### src/rtl/alu_div_pkg.sv
// Shared types and sizing helpers for the sequential divider.
package alu_div_pkg;

  typedef enum logic [2:0] {
    IDLE,
    PREP,
    RUN,
    FIX,
    DONE
  } div_state_t;

  // Iteration counter width; holds WIDTH-1.
  function automatic int cnt_width(input int width);
    return (width < 2) ? 1 : $clog2(width);
  endfunction

endpackage

### src/rtl/nr_div_step.sv
// One non-restoring iteration: shift {A,Q} left, add/subtract M, retire one quotient bit.
// Purely combinational; the add/subtract uses a parallel-prefix carry-lookahead adder.
module cla_adder #(
  parameter int N = 33
) (
  input  logic [N-1:0] a,
  input  logic [N-1:0] b,
  input  logic         cin,
  output logic [N-1:0] sum
);
  // Prefix tree covers the low N-1 bits; the MSB carry-out is never needed.
  localparam int M = N - 1;
  localparam int L = $clog2(M);

  logic [N-1:0]        p0;
  logic [L:0][M-1:0]   g;
  logic [L-1:0][M-1:0] p;

  assign p0   = a ^ b;
  assign p[0] = p0[M-1:0];
  assign g[0] = (a[M-1:0] & b[M-1:0]) | {{(M-1){1'b0}}, p0[0] & cin};

  for (genvar k = 0; k < L; k++) begin : g_lvl
    for (genvar i = 0; i < M; i++) begin : g_bit
      if (i >= (1 << k)) begin : g_merge
        assign g[k+1][i] = g[k][i] | (p[k][i] & g[k][i-(1<<k)]);
        if (k + 1 < L) begin : g_prop
          assign p[k+1][i] = p[k][i] & p[k][i-(1<<k)];
        end
      end else begin : g_pass
        assign g[k+1][i] = g[k][i];
        if (k + 1 < L) begin : g_prop
          assign p[k+1][i] = p[k][i];
        end
      end
    end
  end

  assign sum = p0 ^ {g[L], cin};

endmodule

module nr_div_step #(
  parameter int WIDTH = 32
) (
  input  logic [WIDTH:0]   a,
  input  logic [WIDTH-1:0] q,
  input  logic [WIDTH-1:0] m,
  output logic [WIDTH:0]   a_next,
  output logic [WIDTH-1:0] q_next
);
  logic             sub;
  logic [WIDTH:0]   a_sh;
  logic [WIDTH:0]   operand;

  // Direction comes from the sign of A before the shift.
  assign sub     = ~a[WIDTH];
  assign a_sh    = {a[WIDTH-1:0], q[WIDTH-1]};
  assign operand = sub ? ~{1'b0, m} : {1'b0, m};

  cla_adder #(.N(WIDTH + 1)) u_add (
    .a   (a_sh),
    .b   (operand),
    .cin (sub),
    .sum (a_next)
  );

  assign q_next = {q[WIDTH-2:0], ~a_next[WIDTH]};

endmodule

### src/rtl/seq_non_restoring_div.sv
// Sequential non-restoring divider, signed/unsigned; latency WIDTH+2 cycles (1 on divide-by-zero).
// Result held in DONE until out_ready; in_ready is low from acceptance until the result handshake.
module seq_non_restoring_div
  import alu_div_pkg::*;
#(
  parameter int WIDTH = 32
) (
  input  logic             clk,
  input  logic             rst_n,
  input  logic             flush,
  input  logic             in_valid,
  output logic             in_ready,
  input  logic [WIDTH-1:0] dividend,
  input  logic [WIDTH-1:0] divisor,
  input  logic             is_signed,
  output logic             out_valid,
  input  logic             out_ready,
  output logic [WIDTH-1:0] quotient,
  output logic [WIDTH-1:0] remainder,
  output logic             div_by_zero
);
  localparam int CW = cnt_width(WIDTH);
  localparam logic [CW-1:0] CNT_LAST = CW'(WIDTH - 1);

  div_state_t       state, state_next;
  logic [CW-1:0]    counter;
  logic [WIDTH-1:0] op_dividend, op_divisor;
  logic             op_signed;
  logic [WIDTH:0]   acc;
  logic [WIDTH-1:0] qreg, mreg;
  logic             q_neg, r_neg;
  logic [WIDTH:0]   a_step;
  logic [WIDTH-1:0] q_step;
  logic [WIDTH-1:0] mag_dividend, mag_divisor, rem_mag;

  always_ff @(posedge clk) begin
    if (!rst_n) state <= IDLE;
    else        state <= state_next;
  end

  always_comb begin
    state_next = state;
    if (flush) begin
      state_next = IDLE;
    end else begin
      case (state)
        IDLE:    if (in_valid) state_next = (divisor == '0) ? DONE : PREP;
        PREP:    state_next = RUN;
        RUN:     if (counter == '0) state_next = FIX;
        FIX:     state_next = DONE;
        DONE:    if (out_ready) state_next = IDLE;
        default: state_next = IDLE;
      endcase
    end
  end

  always_comb begin
    in_ready  = (state == IDLE);
    out_valid = (state == DONE);
  end

  // |MIN| = 2^(WIDTH-1) still fits as an unsigned magnitude.
  assign mag_dividend = (op_signed && op_dividend[WIDTH-1]) ? -op_dividend : op_dividend;
  assign mag_divisor  = (op_signed && op_divisor[WIDTH-1])  ? -op_divisor  : op_divisor;
  assign rem_mag      = acc[WIDTH] ? acc[WIDTH-1:0] + mreg : acc[WIDTH-1:0];

  nr_div_step #(.WIDTH(WIDTH)) u_step (
    .a      (acc),
    .q      (qreg),
    .m      (mreg),
    .a_next (a_step),
    .q_next (q_step)
  );

  always_ff @(posedge clk) begin
    if (!rst_n) begin
      quotient    <= '0;
      remainder   <= '0;
      div_by_zero <= 1'b0;
      counter     <= '0;
      op_dividend <= '0;
      op_divisor  <= '0;
      op_signed   <= 1'b0;
      acc         <= '0;
      qreg        <= '0;
      mreg        <= '0;
      q_neg       <= 1'b0;
      r_neg       <= 1'b0;
    end else if (!flush) begin
      case (state)
        IDLE: begin
          if (in_valid) begin
            op_dividend <= dividend;
            op_divisor  <= divisor;
            op_signed   <= is_signed;
            if (divisor == '0) begin
              quotient    <= '1;
              remainder   <= dividend;
              div_by_zero <= 1'b1;
            end
          end
        end
        PREP: begin
          q_neg   <= op_signed & (op_dividend[WIDTH-1] ^ op_divisor[WIDTH-1]);
          r_neg   <= op_signed & op_dividend[WIDTH-1];
          acc     <= '0;
          qreg    <= mag_dividend;
          mreg    <= mag_divisor;
          counter <= CNT_LAST;
        end
        RUN: begin
          acc  <= a_step;
          qreg <= q_step;
          if (counter != '0) counter <= counter - 1'b1;
        end
        FIX: begin
          quotient    <= q_neg ? -qreg : qreg;
          remainder   <= r_neg ? -rem_mag : rem_mag;
          div_by_zero <= 1'b0;
        end
        default: ;
      endcase
    end
  end

endmodule

### config.mk
export PLATFORM = ihp-sg13g2
export DESIGN_NAME = seq_non_restoring_div
export DESIGN_NICKNAME = d
export VERILOG_FILES = /design/src/rtl/alu_div_pkg.sv /design/src/rtl/nr_div_step.sv /design/src/rtl/seq_non_restoring_div.sv
export SDC_FILE = /design/constraint.sdc
export NUM_CORES = 1
export LEC_CHECK = 0
export BUFFER_PORTS_ARGS = -buffer_cell sg13g2_buf_2
export CAP_MARGIN = 0
export CORE_UTILIZATION = 43
export DETAILED_ROUTE_END_ITERATION = 12
export SLEW_MARGIN = 20
export SYNTH_ARGS = -nofsm -noshare
export SYNTH_HDL_FRONTEND = slang
export SYNTH_SLANG_ARGS = --single-unit
### constraint.sdc
create_clock -name clk -period 4.84 [get_ports clk]
set_clock_uncertainty 0.1 [all_clocks]
set_input_delay 0.242 -clock clk [delete_from_list [all_inputs] [get_ports clk]]
set_output_delay 0.242 -clock clk [all_outputs]
set_load 0.03 [all_outputs]
==> results of run 1 <==
cells in the mapped netlist (6+ instances only):
master / number / area (um^2)
nand3_1: 70 / 635
or3_1: 17 / 216
and4_1: 11 / 160
a22oi_1: 86 / 933
or2_1: 32 / 290
nor4_2: 6 / 131
xnor2_1: 182 / 2640
buf_2: 49 / 445
xor2_1: 65 / 943
a221oi_1: 36 / 523
o21ai_1: 176 / 1600
nand3b_1: 15 / 191
dfrbpq_1: 237 / 11600
buf_1: 237 / 1720
nand2_1: 179 / 1300
and2_1: 116 / 1050
nand2b_1: 50 / 454
nand4_1: 31 / 337
nand2b_2: 7 / 102
nor2_1: 349 / 2530
nor2b_1: 24 / 218
and3_1: 14 / 178
a21oi_1: 210 / 1910
nor3_1: 113 / 1030
nor4_1: 23 / 250
mux2_1: 81 / 1470
buf_8: 13 / 307
buf_4: 13 / 189
inv_1: 84 / 457
nor3_2: 9 / 147
a21o_1: 32 / 406
area by class of cell:
class	count	area (um^2)
clock buffers	42	1880
fillers	4787	40800
multi-input cells	1944	19800
inverters	88	486
repair buffers	368	2920
tie cells	237	1720
flip-flops and latches	237	11600
how the worst max path moves through the flow:
stage,from,to,slack (ns),cells after the start
floorplan,acc[0],remainder[31],1.75,25
global placement,acc[32],qreg[0],0.66,20
detailed placement,acc[32],qreg[0],0.57,20
CTS,acc[32],qreg[0],0.56,20
global route,acc[32],qreg[0],0.18,20
finish,acc[32],qreg[0],0.52,20
per-stage QoR:
| stage | util | worst slack [ns] |
|---|---|---|
| floorplan | - | 1.75 |
| global placement | 0.461 | 0.659 |
| detailed placement | 0.461 | 0.573 |
| CTS | 0.485 | 0.561 |
| global route | 0.485 | 0.182 |
| finish | 0.485 | 0.523 |
worst min-delay path, delay by kind of cell:
family,cells,cell delay [ns]
buffers and inverters,1,0.06
AOI/OAI and AO/OA,1,0.06
and+or+nand+nor,1,0.05
routing by layer:
metal | global-route usage | vias up | wire, um
Metal1 | - | 9254 | -
Metal3 | 0.142 | 611 | 31700
Metal4 | 0.00558 | 11 | 4400
Metal2 | 0.253 | 8264 | 41200
Metal5 | 0 | - | 89
state kept, by name (all words and copies together), names as in the netlist:
| name | flops |
|---|---|
| counter | 5 |
| mreg | 32 |
| remainder | 32 |
| qreg | 32 |
| op_dividend | 32 |
| q_neg | 1 |
| acc | 33 |
| op_divisor | 32 |
| op_signed | 1 |
| div_by_zero | 1 |
| quotient | 32 |
| state | 3 |
| r_neg | 1 |
cell families (layout without fill, tap and decap cells):
group	Yosys count	count (layout)	share of synthesized area
compound gates	543	543	0.156
xor+xnor	247	247	0.104
mux	81	81	0.0424
simple gates	1073	1073	0.269
buf+inv	402	498	0.0935
other cells	1	237	0.000210
flops	237	237	0.335
layout by cell type, fill, tap and decap left out:
cell type	instances
inv_1	84
buf_16	41
or2_1	32
or4_1	4
mux2_1	81
nor3_2	9
and4_1	11
nor2b_1	24
nand2b_2	7
buf_2	136
a21o_1	32
nand4_1	31
and3_1	14
a21oi_1	210
nor3_1	113
a22oi_1	86
or3_1	17
xnor2_1	182
nor2_2	1
and2_1	116
a21oi_2	2
inv_2	4
a221oi_1	36
nor4_1	23
nand2_2	2
tiehi	237
nand3_1	70
xor2_1	65
nor2_1	349
nand2_1	179
a21o_2	1
dfrbpq_1	237
nand3b_1	15
o21ai_1	176
nand2b_1	50
nor4_2	6
buf_8	1
buf_1	232
where the power goes:
group | total (mW) | switching (mW) | internal, mW
Clock | 1.88 | 0.629 | 1.25
Combinational | 0.671 | 0.393 | 0.278
Sequential | 2.78 | 0.0478 | 2.74
Total | 5.33 | 1.07 | 4.26
==> impl_metrics.yaml, run 1 <==
route:
  routed_wl_um: 77400
  vias: 18140
  drt_iter0_markers: 1178
  final_antenna_net_count: 0
  drc: 0
  vias_per_cell: 6.22
  drt_pass1_iterations: 5
  wl_per_cell_um: 26.5
placement:
  dp_hpwl_um: 63600
  portBuffers: 136
  place_area_um2: 36500
  dp_cells: 2874
  routabilityCongestion: 0.531
hold_path:
  holdPathStages: 3
  worstHoldStart: "dividend[1]"
  min_path_type: "input port to flop"
  min_to: "remainder[1]"
global_route:
  grt_max_degree: 9
  grt_pass1_vias: 17534
  grt_use_total: 0.0973
  grt_pass1_wl_um: 119000
  grt_overflow: 0
  antenna_found_initial: 0
clocking:
  cts_tree: "done"
  cts_made_buffers: 39
  cts_max_level: 3
  cts.repair.resized: 0
  clk_latency_ns: 0.26
  cts_setup_buffers: 0
  clockBufferDepth: 3
  clkSinkCount: 237
  ctsHoldBuffers: 0
  cts.clk_slew.worst_paths_ns: 0.02
  cts_root_buf: "buf_16"
worst_setup_path:
  cp.required_ns: 4.86
  cp_common_cell: "a221oi_1"
  critPathCaptureType: "flop"
  r2r_start: "acc[32]"
  worst-setup-path-type: "flop to flop"
  arrival_ns: 4.34
  crit_family: "compound AO/OA/AOI/OAI gates"
  path_buf_inv: 2
  r2r_slack_ns: 0.52
  slowest_stage: "a221oi_1"
  crit_path_start_kind: "flop"
  path_cells: "buf_1 > buf_1 > mux2_1 > nor3_1 > nor4_1 > nand4_1 > and3_1 > a221oi_1 > a221oi_1 > o21ai_1 > a221oi_1 > or3_1 > a221oi_1 > nor4_1 > nor4_2 > a21oi_1 > nor3_1 > xor2_1 > xnor2_1 > a221oi_1"
  reg2regPathDepth: 20
  critPathMaxStageDelay_ns: 0.39
  regToRegEndpoint: "qreg[0]"
  cp_max_fo: 8
die:
  rows: 74
  initial_utilization: 0.437
  dieArea_um2: 102000
  fp.dieH_um: 319
  die_w_um: 319
  core_um2: 79200
  io_pins: 137
  n_tap_cell: 0
sta:
  fmax_ghz: 0.232
  max-slew-margin-rel: 0.776
  setup_viol: 0
  drv_slew: 0
  rsz0062_at_grt: "no"
  hold_slack_ns: 0.0990
  post-route-min-period_ns: 4.32
  finalHoldViolCount: 0
  max_slew.worst_pin.slew_ns: 0.561
  drv_fanout: 0
  min_period_over_period: 0.892
  setup_tns_ns: 0
finish:
  layout.cells.non_filler: 2916
  drive_above_1_share: 0.0720
  nets: 2985
  final_cell_area_um2: 38400
  syn_to_final_growth_pct: 10.9
  diodes: 0
outcome:
  status: "finished, final reports clean"
pwr:
  power_mw: 5.33
  power_leakage_nw: 2720
  power.density_nw_per_um2: 139
  peakVddDrop_mv: 9.31
synthesis:
  ys.warnings.count: 1
  synth_flop_cell: "dfrbpq_1"
  synthesis.area_um2: 34600
  syn_inst: 2584
  seq_area_frac_synth: 0.335
  ys_types: 39
  ys_ff_latch: 237
  syn_area_per_cell_um2: 13.4
flow_run:
  drv_cap: 0
No activity file was read; power rests on OpenSTA's default activity.
==> run 2: changes to the inputs <==
==> constraint.sdc (replaced) <==
create_clock -name clk -period 5.38 [get_ports clk]
set_clock_uncertainty 0.1 [all_clocks]
set_input_delay 0.269 -clock clk [delete_from_list [all_inputs] [get_ports clk]]
set_output_delay 0.269 -clock clk [all_outputs]
set_load 0.03 [all_outputs]
==> impl_metrics.yaml, run 2 (synthesis gave the netlist of run 1 again) <==
placement:
  dp_cells: 2872
  place_area_um2: 36500
  routabilityCongestion: 0.544
  dp_hpwl_um: 64200
  place_ws_ns: 1.17
  portBuffers: 136
hold_path:
  holdPathStages: 3
  min_path_type: "input port to flop"
  min_to: "remainder[1]"
  worstHoldStart: "dividend[1]"
route:
  vias: 18310
  wl_per_cell_um: 27.0
  vias_per_cell: 6.28
  wirelength_metal2_um: 42100
  wl_metal4_um: 4200
  drt_pass1_iterations: 5
  final_antenna_net_count: 0
  wl_metal3_um: 32300
  drt_iter0_markers: 1213
  routed_wl_um: 78600
  drc: 0
sta:
  setup_viol: 0
  max_slew.worst_pin.slew_ns: 0.546
  drv_fanout: 0
  setup_tns_ns: 0
  drv_slew: 0
  post-route-min-period_ns: 4.29
  fmax_ghz: 0.233
  finalHoldViolCount: 0
  max-slew-margin-rel: 0.782
  rsz0062_at_grt: "no"
  hold_slack_ns: 0.111
  fin_ws_ns: 1.09
  min_period_over_period: 0.798
worst_setup_path:
  cp_max_fo: 8
  crit_path_start_kind: "flop"
  critPathCaptureType: "flop"
  reg2regPathDepth: 20
  r2r_slack_ns: 1.09
  regToRegEndpoint: "qreg[0]"
  arrival_ns: 4.32
  worst-setup-path-type: "flop to flop"
  r2r_start: "acc[32]"
  cp.required_ns: 5.41
global_route:
  antenna_found_initial: 0
  grt_max_degree: 9
  grt_use_total: 0.0989
  grt_pass1_vias: 17618
  grt_overflow: 0
  grt_pass1_wl_um: 120000
pwr:
  peakVddDrop_mv: 3.10
  power.density_nw_per_um2: 125
  power_mw: 4.81
  power_leakage_nw: 2710
clocking:
  cts_max_level: 3
  cts_setup_buffers: 0
  cts_made_buffers: 39
  clkSinkCount: 237
  clockBufferDepth: 3
  clk_latency_ns: 0.27
  ctsHoldBuffers: 0
  cts_tree: "done"
  cts.repair.resized: 0
  cts.clk_slew.worst_paths_ns: 0.03
  cts_root_buf: "buf_16"
finish:
  nets: 2983
  post-route-util: 0.484
  regMostFlops: "acc"
  final_common_cell: "nor2_1"
  final_cell_area_um2: 38400
  largest_reg_flops: 33
  syn_to_final_growth_pct: 10.8
  diodes: 0
  final_cell_mix: "nor2_1, dfrbpq_1, tiehi"
  fill_cells: 4808
  drive_above_1_share: 0.0721
  layout.cells.non_filler: 2914
die:
  io_pins: 137
  n_tap_cell: 0
  fp.dieH_um: 319
  initial_utilization: 0.437
  dieArea_um2: 102000
  rows: 74
  core_um2: 79200
  die_w_um: 319
flow_run:
  drv_cap: 0
outcome:
  status: "finished, final reports clean"
[run 2: cell types whose count changed in the layout (fill, tap and decap cells not counted)]
cell,before,now
buf_1,232,230
[run 2: area by class of cell]
cell class / count / area, um^2 / share of cell area
Sequential cell: 237 / 11600 / 0.303
Multi-Input combinational cell: 1944 / 19800 / 0.515
Timing Repair Buffer: 366 / 2900 / 0.0756
Tie cell: 237 / 1720 / 0.0448
Inverter: 88 / 486 / 0.0127
Clock buffer: 42 / 1880 / 0.0491
[run 2: worst max path at each step]
stage	to	start	cells past startpoint	slack (ns)
detailed placement	qreg[0]	acc[32]	20	1.17
CTS	qreg[0]	acc[32]	20	1.15
finish	qreg[0]	acc[32]	20	1.09
floorplan	remainder[31]	acc[0]	25	2.29
global route	qreg[0]	acc[32]	20	0.75
global placement	qreg[0]	acc[32]	20	1.23
[run 2: power by group]
part           switching (mW)  total [mW]  internal, mW
clock                   0.577        1.70          1.12
sequential             0.0431        2.50          2.46
combinational           0.358       0.608         0.250
total                   0.978        4.81          3.83
[run 2: worst max-delay path: stages (launching register included)]
cell      delay, ns
dfrbpq_1       0.24
buf_1          0.21
buf_1          0.21
mux2_1         0.15
nor3_1         0.07
nor4_1         0.18
nand4_1        0.21
and3_1         0.13
a221oi_1       0.39
a221oi_1       0.23
o21ai_1        0.36
a221oi_1       0.18
or3_1          0.22
a221oi_1       0.29
nor4_1         0.12
nor4_2         0.22
a21oi_1        0.07
nor3_1         0.16
xor2_1         0.21
xnor2_1        0.10
a221oi_1       0.11
[run 2: per-layer routing]
metal / share of wire / vias to the layer above / GRT usage
Metal5: 0.00055 / - / 0
Metal4: 0.053 / 6 / 0.00415
Metal3: 0.41 / 631 / 0.145
Metal2: 0.54 / 8419 / 0.258
Metal1: - / 9254 / -
==> run 3: changes to the inputs <==
==> constraint.sdc (replaced) <==
create_clock -name clk -period 4.23 [get_ports clk]
set_clock_uncertainty 0.1 [all_clocks]
set_input_delay 0.2115 -clock clk [delete_from_list [all_inputs] [get_ports clk]]
set_output_delay 0.2115 -clock clk [all_outputs]
set_load 0.03 [all_outputs]
==> impl_metrics.yaml, run 3 (synthesis gave the netlist of run 1 again) <==
outcome:
  status: "finished, final reports clean"
sta:
  drv_slew: 0
  finalHoldViolCount: 0
  setup_viol: 0
  setup_tns_ns: 0
  min_period_over_period: 0.939
  max-slew-margin-rel: 0.703
  max_slew.worst_pin.slew_ns: 0.744
  drv_fanout: 0
  post-route-min-period_ns: 3.97
  fmax_ghz: 0.252
  rsz0062_at_grt: "no"
route:
  drt_iter0_markers: 1084
  drt_pass1_iterations: 5
  routed_wl_um: 78000
  vias: 18084
  wl_metal3_um: 31900
  drc: 0
  wl_per_cell_um: 26.7
  vias_per_cell: 6.19
  wirelength_metal2_um: 41900
  final_antenna_net_count: 0
  wl_metal4_um: 4200
global_route:
  grt_pass1_wl_um: 120000
  grt_pass1_vias: 17421
  grt_overflow: 0
  antenna_found_initial: 0
  grt_max_degree: 9
  grt_use_total: 0.0990
placement:
  dp_hpwl_um: 64000
  portBuffers: 136
  routabilityCongestion: 0.535
  dp_cells: 2878
pwr:
  power_leakage_nw: 2710
  peakVddDrop_mv: 5.59
  power.density_nw_per_um2: 159
worst_setup_path:
  crit_path_start_kind: "flop"
  arrival_ns: 4.00
  critPathCaptureType: "flop"
  cp.required_ns: 4.26
  worst-setup-path-type: "flop to flop"
  cp_max_fo: 8
clocking:
  ctsHoldBuffers: 1
  cts_made_buffers: 39
  cts.clk_slew.worst_paths_ns: 0.03
  cts_root_buf: "buf_16"
  cts_tree: "done"
  clockBufferDepth: 3
  cts_max_level: 3
  cts_setup_buffers: 0
  cts.repair.resized: 0
  clk_latency_ns: 0.27
  clkSinkCount: 237
die:
  core_um2: 79200
  initial_utilization: 0.437
  rows: 74
  fp.dieH_um: 319
  dieArea_um2: 102000
  io_pins: 137
  n_tap_cell: 0
  die_w_um: 319
finish:
  nets: 2991
  drive_above_1_share: 0.0719
  final_common_cell: "nor2_1"
  largest_reg_flops: 33
  diodes: 0
  syn_to_final_growth_pct: 11.0
  layout.cells.non_filler: 2922
  regMostFlops: "acc"
  final_cell_mix: "nor2_1, dfrbpq_1, tiehi"
flow_run:
  drv_cap: 0
hold_path:
  min_path_type: "input port to flop"
==> run 3: cell types whose count changed in the layout (fill, tap and decap cells not counted), sizes merged <==
| cell | change |
|---|---|
| dlygate4sd3 | +2 |
| buf | +6 |
==> run 3: worst paths after layout <==
path / startpoint / endpoint / slack [ns] / depth (start not counted)
setup reg to reg: acc[32] / qreg[0] / 0.26 / 18
setup / recovery: acc[32] / qreg[0] / 0.26 / 18
hold reg to reg: counter[4] / counter[4] / 0.22 / 2
hold / removal: out_ready / state[2] / 0.07 / 4
==> run 3: area by class of cell <==
cell class | count | area, um^2
fillers | 4775 | 40800
multi-input cells | 1944 | 19800
flip-flops and latches | 237 | 11600
repair buffers | 374 | 2980
clock buffers | 42 | 1880
tie cells | 237 | 1720
inverters | 88 | 486
==> run 3: worst max-delay path, cell delays in order (launching register included) <==
cell      delay, ns
dfrbpq_1       0.25
buf_1          0.19
o21ai_1        0.12
a221oi_1       0.30
and3_1         0.26
a21oi_1        0.12
a221oi_1       0.26
a221oi_1       0.19
o21ai_1        0.34
a221oi_1       0.18
or3_1          0.21
a221oi_1       0.29
nor4_1         0.12
nor4_2         0.22
nor3_1         0.09
nor3_1         0.14
xor2_1         0.22
xnor2_1        0.10
a221oi_1       0.12
==> run 3: stage by stage <==
stage          hold WS, ns  setup WS [ns]  power [mW]   util  cell area, um^2
5_1_grt             0.0215         0.0326        6.31  0.485            38500
3_5_place_dp         0.210          0.308        3.97  0.461            36500
2_1_floorplan        0.187           1.14        3.81      -            36300
6_report            0.0699          0.259        6.10  0.485            38500
4_1_cts            0.00878          0.269        6.12  0.485            38400
3_3_place_gp         0.200          0.484        3.95  0.461            36500
==> run 3: metal layers <==
layer   up-vias  GRT usage  part of all wire
Metal1     9288          -                 -
Metal5        -          0           0.00023
Metal2     8205      0.259              0.54
Metal4        6    0.00315             0.054
Metal3      585      0.145              0.41
==> run 3: power breakdown <==
| group | switching, mW | internal [mW] |
|---|---|---|
| clock | 0.714 | 1.43 |
| sequential | 0.0566 | 3.13 |
| combinational | 0.450 | 0.320 |
| total | 1.22 | 4.88 |
